File: src/rtl/axi4lite_req_frontend_if.sv
// Bus bundle between the AXI4-Lite slave front end and its neighbours: the AXI4-Lite
// master on one side, the APB master stage request/status port on the other.
interface axi4lite_req_frontend_if;
  // AXI4-Lite write address / write data / write response
  logic        AWVALID;
  logic        AWREADY;
  logic [31:0] AWADDR;
  logic [2:0]  AWPROT;
  logic        WVALID;
  logic        WREADY;
  logic [31:0] WDATA;
  logic [3:0]  WSTRB;
  logic        BVALID;
  logic        BREADY;
  logic [1:0]  BRESP;
  // AXI4-Lite read address / read data
  logic        ARVALID;
  logic        ARREADY;
  logic [31:0] ARADDR;
  logic [2:0]  ARPROT;
  logic        RVALID;
  logic        RREADY;
  logic [31:0] RDATA;
  logic [1:0]  RRESP;
  // Request port of the APB master stage plus APB bus taps
  logic        STREQ;
  logic        SWRT;
  logic        SSEL;
  logic [31:0] SADDR;
  logic [31:0] SWDATA;
  logic [31:0] SRDATA;
  logic [1:0]  Out_State;
  logic        PREADY;
  logic        PSLVERR;

  // View of the front end itself
  modport slave (
    input  AWVALID, AWADDR, AWPROT, WVALID, WDATA, WSTRB, BREADY,
    input  ARVALID, ARADDR, ARPROT, RREADY,
    input  SRDATA, Out_State, PREADY, PSLVERR,
    output AWREADY, WREADY, BVALID, BRESP, ARREADY, RVALID, RDATA, RRESP,
    output STREQ, SWRT, SSEL, SADDR, SWDATA
  );

  // View of the surrounding environment (AXI master and APB master stage)
  modport master (
    output AWVALID, AWADDR, AWPROT, WVALID, WDATA, WSTRB, BREADY,
    output ARVALID, ARADDR, ARPROT, RREADY,
    output SRDATA, Out_State, PREADY, PSLVERR,
    input  AWREADY, WREADY, BVALID, BRESP, ARREADY, RVALID, RDATA, RRESP,
    input  STREQ, SWRT, SSEL, SADDR, SWDATA
  );
endinterface

File: src/rtl/axi4lite_req_frontend.sv
// AXI4-Lite slave front end of the AXI4-Lite-to-APB bridge. Buffers one AW, one W and
// one AR beat, arbitrates write vs read with alternating priority on contests, issues a
// single-cycle request to the APB master and returns the B/R response.
module axi4lite_req_frontend #(
  parameter int unsigned ADDR_WIDTH  = 32,
  parameter int unsigned DATA_WIDTH  = 32,
  parameter bit          WRITE_FIRST = 1'b1
) (
  input logic                   PCLK,
  input logic                   PRESETn,
  axi4lite_req_frontend_if.slave bus
);

  typedef enum logic [1:0] {StIdle, StIssue, StWait, StResp} state_e;

  state_e                  r_state;
  state_e                  w_state_next;

  logic                    r_aw_full, r_w_full, r_ar_full;
  logic                    r_awready, r_wready, r_arready;
  logic [ADDR_WIDTH-1:0]   r_aw_addr, r_ar_addr;
  logic [DATA_WIDTH-1:0]   r_w_data;
  logic                    r_prio_wr;

  logic [ADDR_WIDTH-1:0]   r_saddr;
  logic [DATA_WIDTH-1:0]   r_swdata;
  logic                    r_swrt, r_ssel;
  logic                    r_bvalid, r_rvalid;
  logic [1:0]              r_bresp, r_rresp;
  logic [DATA_WIDTH-1:0]   r_rdata;

  logic w_aw_hs, w_w_hs, w_ar_hs;
  logic w_aw_full_next, w_w_full_next, w_ar_full_next;
  logic w_wr_cand, w_rd_cand, w_contest;
  logic w_grant_wr, w_grant_rd;
  logic w_done, w_resp_hs;
  logic [1:0] w_resp;
  logic w_unused;

  // Protection and strobes are not forwarded to APB
  assign w_unused = ^{bus.AWPROT, bus.WSTRB, bus.ARPROT};

  assign w_aw_hs   = bus.AWVALID & r_awready;
  assign w_w_hs    = bus.WVALID  & r_wready;
  assign w_ar_hs   = bus.ARVALID & r_arready;
  assign w_wr_cand = r_aw_full & r_w_full;
  assign w_rd_cand = r_ar_full;
  assign w_contest = w_wr_cand & w_rd_cand;
  assign w_done    = (r_state == StWait) && (bus.Out_State == 2'd2) && bus.PREADY;
  assign w_resp_hs = (r_bvalid & bus.BREADY) | (r_rvalid & bus.RREADY);
  assign w_resp    = bus.PSLVERR ? 2'b10 : 2'b00;

  // A slot never captures and gets granted in the same cycle: READY is low while full
  assign w_aw_full_next = (r_aw_full & ~w_grant_wr) | w_aw_hs;
  assign w_w_full_next  = (r_w_full  & ~w_grant_wr) | w_w_hs;
  assign w_ar_full_next = (r_ar_full & ~w_grant_rd) | w_ar_hs;

  // Arbitration: only from IDLE with the APB master idle; priority decides contests
  always_comb begin
    w_grant_wr = 1'b0;
    w_grant_rd = 1'b0;
    if ((r_state == StIdle) && (bus.Out_State == 2'd0)) begin
      if (w_contest) begin
        w_grant_wr = r_prio_wr;
        w_grant_rd = ~r_prio_wr;
      end else begin
        w_grant_wr = w_wr_cand;
        w_grant_rd = w_rd_cand;
      end
    end
  end

  // Holding registers; READY is registered so it reads 0 while in reset
  always_ff @(posedge PCLK or negedge PRESETn) begin
    if (!PRESETn) begin
      r_aw_full <= 1'b0;
      r_w_full  <= 1'b0;
      r_ar_full <= 1'b0;
      r_awready <= 1'b0;
      r_wready  <= 1'b0;
      r_arready <= 1'b0;
      r_aw_addr <= '0;
      r_w_data  <= '0;
      r_ar_addr <= '0;
    end else begin
      r_aw_full <= w_aw_full_next;
      r_w_full  <= w_w_full_next;
      r_ar_full <= w_ar_full_next;
      r_awready <= ~w_aw_full_next;
      r_wready  <= ~w_w_full_next;
      r_arready <= ~w_ar_full_next;
      if (w_aw_hs) r_aw_addr <= bus.AWADDR;
      if (w_w_hs)  r_w_data  <= bus.WDATA;
      if (w_ar_hs) r_ar_addr <= bus.ARADDR;
    end
  end

  // FSM state register
  always_ff @(posedge PCLK or negedge PRESETn) begin
    if (!PRESETn) r_state <= StIdle;
    else          r_state <= w_state_next;
  end

  // FSM next-state logic
  always_comb begin
    w_state_next = r_state;
    unique case (r_state)
      StIdle:  if (w_grant_wr || w_grant_rd) w_state_next = StIssue;
      StIssue: w_state_next = StWait;
      StWait:  if (w_done) w_state_next = StResp;
      StResp:  if (w_resp_hs) w_state_next = StIdle;
      default: w_state_next = StIdle;
    endcase
  end

  // FSM outputs; STREQ is masked in Access so the master cannot re-enter Setup
  always_comb begin
    bus.STREQ = (r_state == StIssue) && (bus.Out_State != 2'd2);
  end

  // Request/response datapath and priority tracking
  always_ff @(posedge PCLK or negedge PRESETn) begin
    if (!PRESETn) begin
      r_prio_wr <= WRITE_FIRST;
      r_saddr   <= '0;
      r_swrt    <= 1'b0;
      r_swdata  <= '0;
      r_ssel    <= 1'b0;
      r_bvalid  <= 1'b0;
      r_bresp   <= 2'b00;
      r_rvalid  <= 1'b0;
      r_rresp   <= 2'b00;
      r_rdata   <= '0;
    end else begin
      if (w_contest && (w_grant_wr || w_grant_rd)) r_prio_wr <= ~r_prio_wr;
      if (w_grant_wr) begin
        r_saddr  <= r_aw_addr;
        r_swrt   <= 1'b1;
        r_swdata <= r_w_data;
      end else if (w_grant_rd) begin
        r_saddr  <= r_ar_addr;
        r_swrt   <= 1'b0;
      end
      if (r_state == StIssue) r_ssel <= 1'b1;
      if (w_done) begin
        r_ssel <= 1'b0;
        if (r_swrt) begin
          r_bvalid <= 1'b1;
          r_bresp  <= w_resp;
        end else begin
          r_rvalid <= 1'b1;
          r_rresp  <= w_resp;
          r_rdata  <= bus.SRDATA;
        end
      end
      if (r_bvalid && bus.BREADY) r_bvalid <= 1'b0;
      if (r_rvalid && bus.RREADY) r_rvalid <= 1'b0;
    end
  end

  assign bus.AWREADY = r_awready;
  assign bus.WREADY  = r_wready;
  assign bus.ARREADY = r_arready;
  assign bus.BVALID  = r_bvalid;
  assign bus.BRESP   = r_bresp;
  assign bus.RVALID  = r_rvalid;
  assign bus.RRESP   = r_rresp;
  assign bus.RDATA   = r_rdata;
  assign bus.SWRT    = r_swrt;
  assign bus.SSEL    = r_ssel;
  assign bus.SADDR   = r_saddr;
  assign bus.SWDATA  = r_swdata;

endmodule
File: src/flat_wrapper.sv
// flat-port wrapper written by rule: the top's interface ports become plain ports
module axi4lite_req_frontend_flat 
#(
  parameter int unsigned ADDR_WIDTH  = 32,
  parameter int unsigned DATA_WIDTH  = 32,
  parameter bit          WRITE_FIRST = 1'b1
)
  (PCLK, PRESETn, bus_AWVALID, bus_AWADDR, bus_AWPROT, bus_WVALID, bus_WDATA, bus_WSTRB, bus_BREADY, bus_ARVALID, bus_ARADDR, bus_ARPROT, bus_RREADY, bus_SRDATA, bus_Out_State, bus_PREADY, bus_PSLVERR, bus_AWREADY, bus_WREADY, bus_BVALID, bus_BRESP, bus_ARREADY, bus_RVALID, bus_RDATA, bus_RRESP, bus_STREQ, bus_SWRT, bus_SSEL, bus_SADDR, bus_SWDATA);
  axi4lite_req_frontend_if bus_i ();
  input logic PCLK;
  input logic PRESETn;
  input wire logic [$bits(bus_i.AWVALID)-1:0] bus_AWVALID;
  input wire logic [$bits(bus_i.AWADDR)-1:0] bus_AWADDR;
  input wire logic [$bits(bus_i.AWPROT)-1:0] bus_AWPROT;
  input wire logic [$bits(bus_i.WVALID)-1:0] bus_WVALID;
  input wire logic [$bits(bus_i.WDATA)-1:0] bus_WDATA;
  input wire logic [$bits(bus_i.WSTRB)-1:0] bus_WSTRB;
  input wire logic [$bits(bus_i.BREADY)-1:0] bus_BREADY;
  input wire logic [$bits(bus_i.ARVALID)-1:0] bus_ARVALID;
  input wire logic [$bits(bus_i.ARADDR)-1:0] bus_ARADDR;
  input wire logic [$bits(bus_i.ARPROT)-1:0] bus_ARPROT;
  input wire logic [$bits(bus_i.RREADY)-1:0] bus_RREADY;
  input wire logic [$bits(bus_i.SRDATA)-1:0] bus_SRDATA;
  input wire logic [$bits(bus_i.Out_State)-1:0] bus_Out_State;
  input wire logic [$bits(bus_i.PREADY)-1:0] bus_PREADY;
  input wire logic [$bits(bus_i.PSLVERR)-1:0] bus_PSLVERR;
  output wire logic [$bits(bus_i.AWREADY)-1:0] bus_AWREADY;
  output wire logic [$bits(bus_i.WREADY)-1:0] bus_WREADY;
  output wire logic [$bits(bus_i.BVALID)-1:0] bus_BVALID;
  output wire logic [$bits(bus_i.BRESP)-1:0] bus_BRESP;
  output wire logic [$bits(bus_i.ARREADY)-1:0] bus_ARREADY;
  output wire logic [$bits(bus_i.RVALID)-1:0] bus_RVALID;
  output wire logic [$bits(bus_i.RDATA)-1:0] bus_RDATA;
  output wire logic [$bits(bus_i.RRESP)-1:0] bus_RRESP;
  output wire logic [$bits(bus_i.STREQ)-1:0] bus_STREQ;
  output wire logic [$bits(bus_i.SWRT)-1:0] bus_SWRT;
  output wire logic [$bits(bus_i.SSEL)-1:0] bus_SSEL;
  output wire logic [$bits(bus_i.SADDR)-1:0] bus_SADDR;
  output wire logic [$bits(bus_i.SWDATA)-1:0] bus_SWDATA;
  assign bus_i.AWVALID = bus_AWVALID;
  assign bus_i.AWADDR = bus_AWADDR;
  assign bus_i.AWPROT = bus_AWPROT;
  assign bus_i.WVALID = bus_WVALID;
  assign bus_i.WDATA = bus_WDATA;
  assign bus_i.WSTRB = bus_WSTRB;
  assign bus_i.BREADY = bus_BREADY;
  assign bus_i.ARVALID = bus_ARVALID;
  assign bus_i.ARADDR = bus_ARADDR;
  assign bus_i.ARPROT = bus_ARPROT;
  assign bus_i.RREADY = bus_RREADY;
  assign bus_i.SRDATA = bus_SRDATA;
  assign bus_i.Out_State = bus_Out_State;
  assign bus_i.PREADY = bus_PREADY;
  assign bus_i.PSLVERR = bus_PSLVERR;
  assign bus_AWREADY = bus_i.AWREADY;
  assign bus_WREADY = bus_i.WREADY;
  assign bus_BVALID = bus_i.BVALID;
  assign bus_BRESP = bus_i.BRESP;
  assign bus_ARREADY = bus_i.ARREADY;
  assign bus_RVALID = bus_i.RVALID;
  assign bus_RDATA = bus_i.RDATA;
  assign bus_RRESP = bus_i.RRESP;
  assign bus_STREQ = bus_i.STREQ;
  assign bus_SWRT = bus_i.SWRT;
  assign bus_SSEL = bus_i.SSEL;
  assign bus_SADDR = bus_i.SADDR;
  assign bus_SWDATA = bus_i.SWDATA;
  axi4lite_req_frontend #(.ADDR_WIDTH(ADDR_WIDTH), .DATA_WIDTH(DATA_WIDTH), .WRITE_FIRST(WRITE_FIRST)) u_core (.PCLK(PCLK), .PRESETn(PRESETn), .bus(bus_i));
endmodule
File: config.mk
export PLATFORM = asap7
export DESIGN_NAME = axi4lite_req_frontend_flat
export DESIGN_NICKNAME = d
export VERILOG_FILES = /design/src/rtl/axi4lite_req_frontend_if.sv /design/src/rtl/axi4lite_req_frontend.sv /design/src/flat_wrapper.sv
export SDC_FILE = /design/constraint.sdc
export NUM_CORES = 1
export LEC_CHECK = 0
export BUFFER_PORTS_ARGS = -buffer_cell BUFx2_ASAP7_75t_R
export CORE_ASPECT_RATIO = 1.75
export CORE_MARGIN = 1
export CORE_UTILIZATION = 30
export CORNER = WC
export CTS_CLUSTER_SIZE = 10
export DETAILED_ROUTE_END_ITERATION = 7
export PLACE_DENSITY = 0.63
export SLEW_MARGIN = 5
export SYNTH_ARGS = -nofsm -noshare
export SYNTH_HDL_FRONTEND = slang
export SYNTH_SLANG_ARGS = --single-unit
File: constraint.sdc
# times in ps, capacitances in fF
create_clock -name PCLK -period 470 [get_ports PCLK]
set_input_delay 23.5 -clock PCLK [delete_from_list [all_inputs] [get_ports PCLK]]
set_output_delay 23.5 -clock PCLK [all_outputs]
set_load 0.5 [all_outputs]
File: asap7_excerpts/config.mk
# Excerpt of asap7/config.mk
# A value set with ?= is a default, which the design's own settings replace.
export DONT_USE_CELLS          = *x1p*_ASAP7* *xp*_ASAP7*
export DONT_USE_CELLS          += SDF* ICG*
export IO_PLACER_H             ?= M4
export IO_PLACER_V             ?= M5
export MIN_ROUTING_LAYER       ?= M2
export MIN_CLK_ROUTING_LAYER   ?= M4
export MAX_ROUTING_LAYER       ?= M7
File: asap7_excerpts/tech.lef
# Excerpt of asap7/lef/asap7_tech_1x_201209.lef
LAYER M2
  TYPE ROUTING ;
  DIRECTION HORIZONTAL ;
  WIDTH 0.018 ;
  PITCH 0.045 0.036 ;
END M2
LAYER M3
  TYPE ROUTING ;
  DIRECTION VERTICAL ;
  PITCH 0.036 ;
  WIDTH 0.018 ;
END M3
LAYER M4
  TYPE ROUTING ;
  DIRECTION HORIZONTAL ;
  PITCH 0.048 ;
  WIDTH 0.024 ;
END M4
LAYER M5
  TYPE ROUTING ;
  DIRECTION VERTICAL ;
  PITCH 0.048 ;
  WIDTH 0.024 ;
END M5
LAYER M6
  TYPE ROUTING ;
  DIRECTION HORIZONTAL ;
  PITCH 0.064 ;
  WIDTH 0.032 ;
END M6
LAYER M7
  TYPE ROUTING ;
  DIRECTION VERTICAL ;
  PITCH 0.064 ;
  WIDTH 0.032 ;
  TYPE ROUTING ;
  DIRECTION VERTICAL ;
END M7
# Excerpt of asap7/lef/asap7sc7p5t_28_R_1x_220121a.lef
SITE asap7sc7p5t
  CLASS CORE ;
  SIZE 0.054 BY 0.270 ;
END asap7sc7p5t
File: asap7_excerpts/setRC.tcl
# Excerpt of asap7/setRC.tcl
# Resistance in kohm and capacitance in fF, per um of wire. Final timing uses extracted values instead.
set_layer_rc -layer M2 -resistance 4.62311E-02 -capacitance 1.84542E-01
set_layer_rc -layer M3 -resistance 3.63251E-02 -capacitance 1.53955E-01
set_layer_rc -layer M4 -resistance 2.03083E-02 -capacitance 1.89434E-01
set_layer_rc -layer M5 -resistance 1.93005E-02 -capacitance 1.71593E-01
set_layer_rc -layer M6 -resistance 1.18619E-02 -capacitance 1.76146E-01
set_layer_rc -layer M7 -resistance 1.25311E-02 -capacitance 1.47030E-01
set_wire_rc -signal -resistance 3.23151E-02 -capacitance 1.73323E-01
set_wire_rc -clock -resistance 5.13971E-02 -capacitance 1.44549E-01
File: asap7_excerpts/cells.lib
/* Excerpt of the cell library that the flow read, with its values unchanged. Cells: for some kinds
   of gate, the type with the most instances after synthesis. It also covers part of the worst setup
   path after layout. Some of that path's arcs have their delay table, with only the index points
   near the path's slews and loads. Where several tables fit an arc's edges, the slowest sets its
   delay; tables that set no delay on this path are left out. Further tables are examples, with
   their first few index points only. Units and nominal conditions, the same in each file, are given
   once. Everything else is left out. */
/* asap7/lib/NLDM/asap7sc7p5t_AO_RVT_SS_nldm_211120.lib.gz */
library (asap7sc7p5t_AO_RVT_SS_nldm_211120) {
  delay_model : table_lookup;
  capacitive_load_unit (1,ff);
  leakage_power_unit : "1pW";
  time_unit : "1ps";
  voltage_unit : "1V";
  input_threshold_pct_fall : 50;
  input_threshold_pct_rise : 50;
  nom_temperature : 100;
  nom_voltage : 0.63;
  output_threshold_pct_fall : 50;
  output_threshold_pct_rise : 50;
  slew_lower_threshold_pct_fall : 10;
  slew_lower_threshold_pct_rise : 10;
  slew_upper_threshold_pct_fall : 90;
  slew_upper_threshold_pct_rise : 90;
  operating_conditions (PVT_0P63V_100C) {
    process : 1;
    temperature : 100;
    voltage : 0.63;
  }
  lu_table_template (delay_template_7x7_x1) {
    variable_1 : input_net_transition;
    variable_2 : total_output_net_capacitance;
  }
  cell (AO21x1_ASAP7_75t_R) {
    area : 0.08748;
    leakage_power () {
      value : 1595.57;
    }
    pin (Y) {
      direction : output;
      function : "(A1 * A2) + (B)";
      timing () {
        related_pin : "B";
        timing_sense : positive_unate;
        timing_type : combinational;
        when : "(!A1 * A2)";
        cell_rise (delay_template_7x7_x1) {
          index_1 ("5, 10, 20");
          index_2 ("0.72, 1.44");
          values ( \
            "19.6543, 24.6058", \
            "21.4816, 26.4092", \
            "25.0036, 29.9268" \
          );
        }
      }
    }
    pin (A1) {
      direction : input;
      capacitance : 0.514506;
    }
    pin (A2) {
      direction : input;
      capacitance : 0.528252;
    }
    pin (B) {
      direction : input;
      capacitance : 0.529141;
    }
  }
}
/* asap7/lib/NLDM/asap7sc7p5t_INVBUF_RVT_SS_nldm_220122.lib.gz */
library (asap7sc7p5t_INVBUF_RVT_SS_nldm_211120) {
  lu_table_template (delay_template_7x7_x1) {
    variable_1 : input_net_transition;
    variable_2 : total_output_net_capacitance;
  }
  cell (BUFx2_ASAP7_75t_R) {
    area : 0.0729;
    pin (Y) {
      direction : output;
      function : "A";
      timing () {
        related_pin : "A";
        timing_sense : positive_unate;
        timing_type : combinational;
        cell_rise (delay_template_7x7_x1) {
          index_1 ("20, 40, 80");
          index_2 ("1.44, 2.88, 5.76, 11.52, 23.04");
          values ( \
            "29.897, 35.1704, 44.8399, 63.53, 100.531", \
            "36.702, 41.9959, 51.6744, 70.2806, 107.291", \
            "46.8935, 52.3365, 62.1418, 80.8792, 117.768" \
          );
        }
      }
    }
    pin (A) {
      direction : input;
      capacitance : 0.5065;
    }
  }
  cell (INVx1_ASAP7_75t_R) {
    area : 0.04374;
    leakage_power () {
      value : 707.158;
    }
    pin (Y) {
      direction : output;
      function : "!A";
      timing () {
        related_pin : "A";
        timing_sense : negative_unate;
        timing_type : combinational;
        cell_rise (delay_template_7x7_x1) {
          index_1 ("40, 80");
          index_2 ("1.44, 2.88, 5.76");
          values ( \
            "26.8262, 36.9058, 55.3468", \
            "36.0015, 49.924, 70.5385" \
          );
        }
      }
    }
    pin (A) {
      direction : input;
      capacitance : 0.578766;
    }
  }
}
/* asap7/lib/NLDM/asap7sc7p5t_SEQ_RVT_SS_nldm_220123.lib */
library (asap7sc7p5t_SEQ_RVT_SS_nldm_220123) {
  lu_table_template (delay_template_7x7) {
    variable_1 : input_net_transition;
    variable_2 : total_output_net_capacitance;
  }
  power_lut_template (passive_power_template_7x1) {
    variable_1 : input_transition_time;
  }
  cell (DFFASRHQNx1_ASAP7_75t_R) {
    area : 0.37908;
    leakage_power () {
      value : 4004.39;
    }
    pin (QN) {
      direction : output;
      function : "IQN";
      timing () {
        related_pin : "CLK";
        timing_sense : non_unate;
        timing_type : rising_edge;
        cell_fall (delay_template_7x7) {
          index_1 ("10, 20, 40");
          index_2 ("1.44, 2.88, 5.76");
          values ( \
            "91.5516, 105.75, 126.286", \
            "95.2297, 109.433, 129.978", \
            "102.134, 116.347, 136.878" \
          );
        }
      }
    }
    pin (CLK) {
      direction : input;
      capacitance : 0.433982;
      internal_power () {
        when : "(!D * !RESETN * !SETN * !QN)";
        rise_power (passive_power_template_7x1) {
          index_1 ("5, 10, 20");
          values ( \
            "0.212268, 0.210696, 0.208206" \
          );
        }
      }
    }
    pin (D) {
      direction : input;
      capacitance : 0.527811;
    }
    pin (RESETN) {
      direction : input;
      capacitance : 0.704025;
    }
    pin (SETN) {
      direction : input;
      capacitance : 1.02641;
    }
    ff (IQN,IQNN) {
      clear : "!SETN";
      clocked_on : "CLK";
      next_state : "!D";
      preset : "!RESETN";
    }
  }
}
/* asap7/lib/NLDM/asap7sc7p5t_SIMPLE_RVT_SS_nldm_211120.lib.gz */
library (asap7sc7p5t_SIMPLE_RVT_SS_nldm_211120) {
  lu_table_template (delay_template_7x7_x1) {
    variable_1 : input_net_transition;
    variable_2 : total_output_net_capacitance;
  }
  cell (AND3x1_ASAP7_75t_R) {
    area : 0.08748;
    pin (Y) {
      direction : output;
      function : "(A * B * C)";
      timing () {
        related_pin : "C";
        timing_sense : positive_unate;
        timing_type : combinational;
        cell_rise (delay_template_7x7_x1) {
          index_1 ("40, 80, 160");
          index_2 ("0.72, 1.44, 2.88");
          values ( \
            "41.2338, 47.1267, 57.3482", \
            "47.3412, 53.3992, 63.8947", \
            "56.6691, 63.0106, 73.7099" \
          );
        }
      }
    }
    pin (A) {
      direction : input;
      capacitance : 0.548668;
    }
    pin (B) {
      direction : input;
      capacitance : 0.511133;
    }
    pin (C) {
      direction : input;
      capacitance : 0.510343;
    }
  }
  cell (AND5x2_ASAP7_75t_R) {
    area : 0.2916;
    pin (Y) {
      direction : output;
      function : "(A * B * C * D * E)";
      timing () {
        related_pin : "A";
        timing_sense : positive_unate;
        timing_type : combinational;
        cell_rise (delay_template_7x7_x1) {
          index_1 ("20, 40, 80, 160");
          index_2 ("5.76, 11.52, 23.04");
          values ( \
            "64.7392, 85.4099, 123.415", \
            "70.2745, 90.9256, 129.013", \
            "79.6771, 100.358, 138.425", \
            "92.7146, 113.725, 152.485" \
          );
        }
      }
    }
    pin (A) {
      direction : input;
      capacitance : 0.930814;
    }
    pin (B) {
      direction : input;
      capacitance : 0.885103;
    }
    pin (C) {
      direction : input;
      capacitance : 0.912315;
    }
    pin (D) {
      direction : input;
      capacitance : 0.881985;
    }
    pin (E) {
      direction : input;
      capacitance : 0.86807;
    }
  }
  cell (NOR2x1_ASAP7_75t_R) {
    area : 0.08748;
    leakage_power () {
      value : 1352.53;
    }
    pin (Y) {
      direction : output;
      function : "(!A * !B)";
    }
    pin (A) {
      direction : input;
      capacitance : 0.940205;
    }
    pin (B) {
      direction : input;
      capacitance : 0.955654;
    }
  }
}
Yosys cells after proc, flatten, opt, wreduce, memory -nomap -nowiden
Index checks and enable logic that the tools add are counted.
{ "totals": {"regBits": 209, "word_cells": 91} }
{ "op_classes": {"n_mux": 21, "n_reduce_logical": 20, "bitwise": 21, "eq_ne": 9} }
{ "op_table": {"columns": ["operator", "count"], "rows": [
  ["32-bit 2-to-1 mux", 2],
  ["1-bit 2-to-1 mux", 14],
  ["1-bit AND", 10],
  ["2-bit nonzero test", 5],
  ["2-bit 2-to-1 mux", 4],
  ["2-bit one-hot mux with 4 select lines", 1],
  ["2-bit AND reduction", 4],
  ["1-bit logical AND", 7],
  ["1-bit NOT", 7],
  ["2-bit equality test, second input constant", 3],
  ["2-bit inequality test, second input constant", 3],
  ["2-bit zero test", 2],
  ["2-bit by 1-bit inequality test with 1-bit output, second input constant", 2],
  ["1-bit OR", 4],
  ["3-bit AND reduction", 1],
  ["2-bit by 1-bit equality test with 1-bit output, second input constant", 1],
  ["1-bit logical OR", 1]
]} }

Logic depth before layout (Yosys ltp)
{ "logic_depth": {"word_depth": 8, "mapped_depth": 6, "depth_no_buf": 4} }

Worst setup path after synthesis
OpenSTA, ideal clock, no wires.
{ "synth_path": {"path_type": "reg2reg", "startpoint": "register u_core.r_state[1]", "endpoint": "register u_core.r_rdata[21], in the netlist u_core.bus.RDATA[21]", "setup_slack_ps": 103.1, "t_required_ps": 435.3, "n_path_buf": 1, "stages_incl_launch_ff": 6, "arrival_ps": 332.3, "path_cell_list": "DFFASRHQNx1 -> INVx1 -> AND5x2 -> BUFx2 -> AND3x1 -> AO21x1"} }
{ "synth_between": {"elab_chain_len": 4} }
{ "synth_lines": {"columns": ["element", "line_no", "source"], "rows": [
  ["from (decl)", "axi4lite_req_frontend.sv:16", "state_e r_state;"],
  ["from (signal assigned)", "axi4lite_req_frontend.sv:100", "if (!PRESETn) r_state <= StIdle;"],
  ["from (signal assigned)", "axi4lite_req_frontend.sv:101", "else r_state <= w_state_next;"],
  ["2-bit equality test", "axi4lite_req_frontend.sv:49", "assign w_done = (r_state == StWait) && (bus.Out_State == 2'd2) && bus.PREADY;"],
  ["1-bit logical AND (2 in a row)", "axi4lite_req_frontend.sv:49", null],
  ["2-bit AND reduction (no line)", null, null],
  ["to (signal assigned)", "axi4lite_req_frontend.sv:153", "r_rdata <= bus.SRDATA;"],
  ["to (decl)", "axi4lite_req_frontend.sv:30", "logic [DATA_WIDTH-1:0] r_rdata;"]
]} }
Every way passes these cells.
A chain may end at the register's enable or synchronous reset.

Worst setup path in the final report
{ "layout_path": {"startpoint": "register u_core.r_state[1]", "endpoint": "register u_core.r_rdata[16], in the netlist u_core.bus.RDATA[16]"} }
Same word-level chain as after synthesis.

Use of the excerpt's cells after synthesis
{ "synth_cell_usage": {"columns": ["cell", "count", "total_area_um2"], "rows": [
  ["DFFASRHQNx1", 207, 78.470],
  ["AO21x1", 167, 14.609],
  ["INVx1", 114, 4.986],
  ["NOR2x1", 100, 8.748],
  ["AND3x1", 66, 5.774],
  ["BUFx2", 43, 3.135],
  ["AND5x2", 1, 0.292],
  ["types not in the excerpt (17)", 181, 19.829],
  ["total", 879, 135.842]
]} }

Slew, load and delay along the final worst setup path
With extracted wires. A load is pins plus wire; the timer also models wire resistance, so a delay can differ from the table's value at that load.
{ "layout_path_start": {"path_type": "reg2reg", "launch_clock_arrival_ps": 133.4} }
{ "layout_arcs": {"columns": ["cell", "arc", "edges", "input_wire_delay_ps", "input_slew_ps", "load_cap_fF", "cell_delay_ps"], "rows": [
  ["DFFASRHQNx1", "CLK -> QN", "rise -> fall", 0.0, 17.2, 4.14, 117.2],
  ["INVx1", "A -> Y", "fall -> rise", 0.2, 74.5, 2.35, 43.2],
  ["AND5x2", "A -> Y", "rise -> rise", 0.2, 53.0, 7.01, 77.5],
  ["BUFx2", "A -> Y", "rise -> rise", 1.1, 66.5, 9.86, 71.0],
  ["AND3x1", "C -> Y", "rise -> rise", 2.0, 79.9, 0.85, 48.4],
  ["BUFx2", "A -> Y", "rise -> rise", 0.1, 26.3, 0.92, 30.1],
  ["AO21x1", "B -> Y", "rise -> rise", 0.1, 13.3, 0.89, 23.8]
]} }
{ "layout_capture": {"arrival_ps": 548.3, "t_required_ps": 566.8, "setup_slack_ps": 18.5} }

==> reports/metrics.cfg <==
[clock_tree]
postCtsSetupBuffers = 0
clk_pin_slew_worst_paths_ps = 17
root_buffer = BUFx8
numCtsBuffers = 24
cts_tree = built
cts_hold_buf = 309
clock_latency_ps = 134
cts_max_level = 1
clock_sinks = 207
clockBufferDepth = 3

[run_status]
violations = negative hold slack
status = finished, violations left

[synth]
netlist-cell-type-count = 24
async_flop_share = 1.00
syn_area_sq_um = 136
synthTopCellsByArea = DFFASRHQNx1 (58%), AO21x1 (11%), NOR2x1 (6.4%)
synth.most_common_cell = DFFASRHQNx1
syn_area_per_cell_sq_um = 0.155
synthFlopType = DFFASRHQNx1
netlist_instances = 879
ys_seq_elements = 207
yosys-top-cells-count = DFFASRHQNx1 (207), AO21x1 (167), INVx1 (114)
netlist.area_leader.share = 0.578
synth_area_leader_cell = DFFASRHQNx1
yosysWarnings = 1
ys_seq_area_frac = 0.578

[critical_path]
critPathSlowestCell = DFFASRHQNx1
critPathLaunchType = register
crit_path_frequent_cell = BUFx2
crit_fanout = 14
critPathKind = register to register
crit_path_max_incr_delay_ps = 117
startpoint = u_core.r_state[1]
reg2reg_slack_ps = 19
required_ps = 567
cp-endpoint = u_core.bus.RDATA[16]
r2r-end = u_core.bus.RDATA[16]
crit_chain = INVx1 -> AND5x2 -> BUFx2 -> AND3x1 -> BUFx2 -> AO21x1
r2r-start = u_core.r_state[1]
worst_ep_arrival_time_ps = 548
crit_path_end_kind = register
ff2ff_path_depth = 6

[sta]
tightest_slew_ps = 198
whs_ps = -1.17
clock_skew_ps = 14.7
period_needed_ps = 451
hold_viol_final = 1
setup-violations-final = 0
finalMaxSlewViolations = 0
slew_headroom = 0.381
fmax_ghz = 2.22
post-route-period-util = 0.961
setup_tns_ps = 0
rsz0062_at_grt = false

[route]
wl_um = 3800
first_iter_violations = 173
routed_via_density = 5.84
dr.pass1.iters = 4
drtAntennaViolNets = 0
drc = 0
vias = 11800
wl_per_cell_um = 1.89

[global_routing]
grt_pass1_vias = 10700
grt_pass1_wl_um = 5490
overflow = 0
grt_max_degree = 65
grt_use_total = 0.0774

[finish]
area.growth.synth_to_final_pct = 54.4
ff_latch_area_sq_um = 78.5
antenna_cells = 0
fillers = 2003
multiInputGateArea_sq_um = 46.6
fin_nets = 1959
layout-drive-gt1-share = 0.483

[placed_design]
place_congestion = 0.522
post-dp-hpwl_um = 2340
portBuffers = 244

[floorplan]
die_w_um = 18.1
fp.dieArea_sq_um = 545
rows = 103
initial_core_util = 0.305
core_sq_um = 446
ios = 257
die_y_um = 30.1

[worst_hold_path]
holdCritPathClass = input pin to async pin

[power]
power.density_mw_per_mm2 = 10700
ir_drop_mv = 4.77
leakage_nw = 2090
power.total_w = 0.00225

[job]
drv_cap = 0

registers in the layout, summed over array words and instances (netlist names):
register,flops
u_core.bus.SWDATA,32
u_core.bus.RDATA,32
u_core.bus.BVALID,1
u_core.r_ar_addr,32
u_core.bus.SWRT,1
u_core.r_ar_full,1
u_core.r_state,2
u_core.bus.ARREADY,1
u_core.bus.AWREADY,1
u_core.bus.SADDR,32
u_core.r_w_full,1
u_core.r_prio_wr,1
u_core.r_aw_addr,32
u_core.bus.RVALID,1
u_core.r_w_data,32
u_core.r_aw_full,1
u_core.bus.BRESP,1
u_core.bus.RRESP,1
u_core.bus.SSEL,1
u_core.bus.WREADY,1
power by group:
group | internal [W] | total, W | switching, W | leakage [nW]
Combinational | 0.000552 | 0.000973 | 0.000420 | 1410
Sequential | 0.000716 | 0.000844 | 0.000127 | 508
Clock | 0.000266 | 0.000429 | 0.000163 | 167
cell type report:
| type | instances | area share |
|---|---|---|
| Clock buffer | 25 | 0.0356 |
| Clock inverter | 1 | 0.00181 |
| Inverter | 114 | 0.0238 |
| Multi-Input combinational cell | 492 | 0.222 |
| Sequential cell | 207 | 0.374 |
| Tap cell | 206 | 0.0286 |
| Tie cell | 209 | 0.0436 |
| Timing Repair Buffer | 762 | 0.270 |
cell families (layout without fill, tap and decap cells):
family                    after synthesis  count (layout)  synth area share
other                                   2             209          0.000644
and+or+nand+nor                       212             212             0.138
AOI/OAI and AO/OA                     279             279             0.204
xor gates and xnor gates                1               1           0.00118
buffers and inverters                 178             902            0.0785
DFF                                   207             207             0.578
critical path, delay by kind of cell (launching register included):
| kind | cells | cell delay, ps |
|---|---|---|
| buffers and inverters | 3 | 144 |
| and+or+nand+nor | 2 | 126 |
| DFF | 1 | 117 |
| AOI/OAI and AO/OA | 1 | 24 |
worst min-delay path by stage:
stage               cells after the start          start               endpoint
floorplan                               0        PRESETn       u_core.r_prio_wr
finish                                  5        PRESETn   u_core.r_aw_addr[28]
global placement                        1        PRESETn  u_core.bus.SWDATA[12]
CTS                                     3  bus_SRDATA[4]    u_core.bus.RDATA[4]
detailed placement                      1        PRESETn  u_core.bus.SWDATA[12]
global route                            5        PRESETn   u_core.r_aw_addr[28]
cells in the final DEF, fill, tap and decap left out, drive strengths merged, types with 33 or more instances in the layout:
cell / Yosys / final
BUF: 64 / 787
DFFASRHQN: 207 / 207
TIEHI: 1 / 207
AO21: 167 / 167
INV: 114 / 114
NOR2: 100 / 100
AOI21: 68 / 68
AND3: 66 / 66
AND2: 39 / 39
OA211: 33 / 33
per-layer routing:
metal | global-route usage | vias up | wire length (um)
M2 | 0.170 | 6392 | 1310
M6 | 0 | 0 | 0
M5 | 0.0221 | 0 | 135
M4 | 0.0194 | 141 | 371
M3 | 0.166 | 742 | 1990
M7 | 0 | - | 0
M1 | - | 4496 | -
metrics by stage:
stage	hold WS, ps	cells	area, sq um	worst slack (ps)	util
2_1_floorplan	-19.3	1086	145	103	-
3_3_place_gp	55.3	1504	166	61.8	0.373
3_5_place_dp	55.8	1504	166	59.2	0.373
4_1_cts	-68.5	1839	197	41.2	0.441
5_1_grt	-2.63	2016	210	7.72	0.470
6_report	-1.17	2016	210	18.5	0.470
No activity file was read; power rests on OpenSTA's default activity.
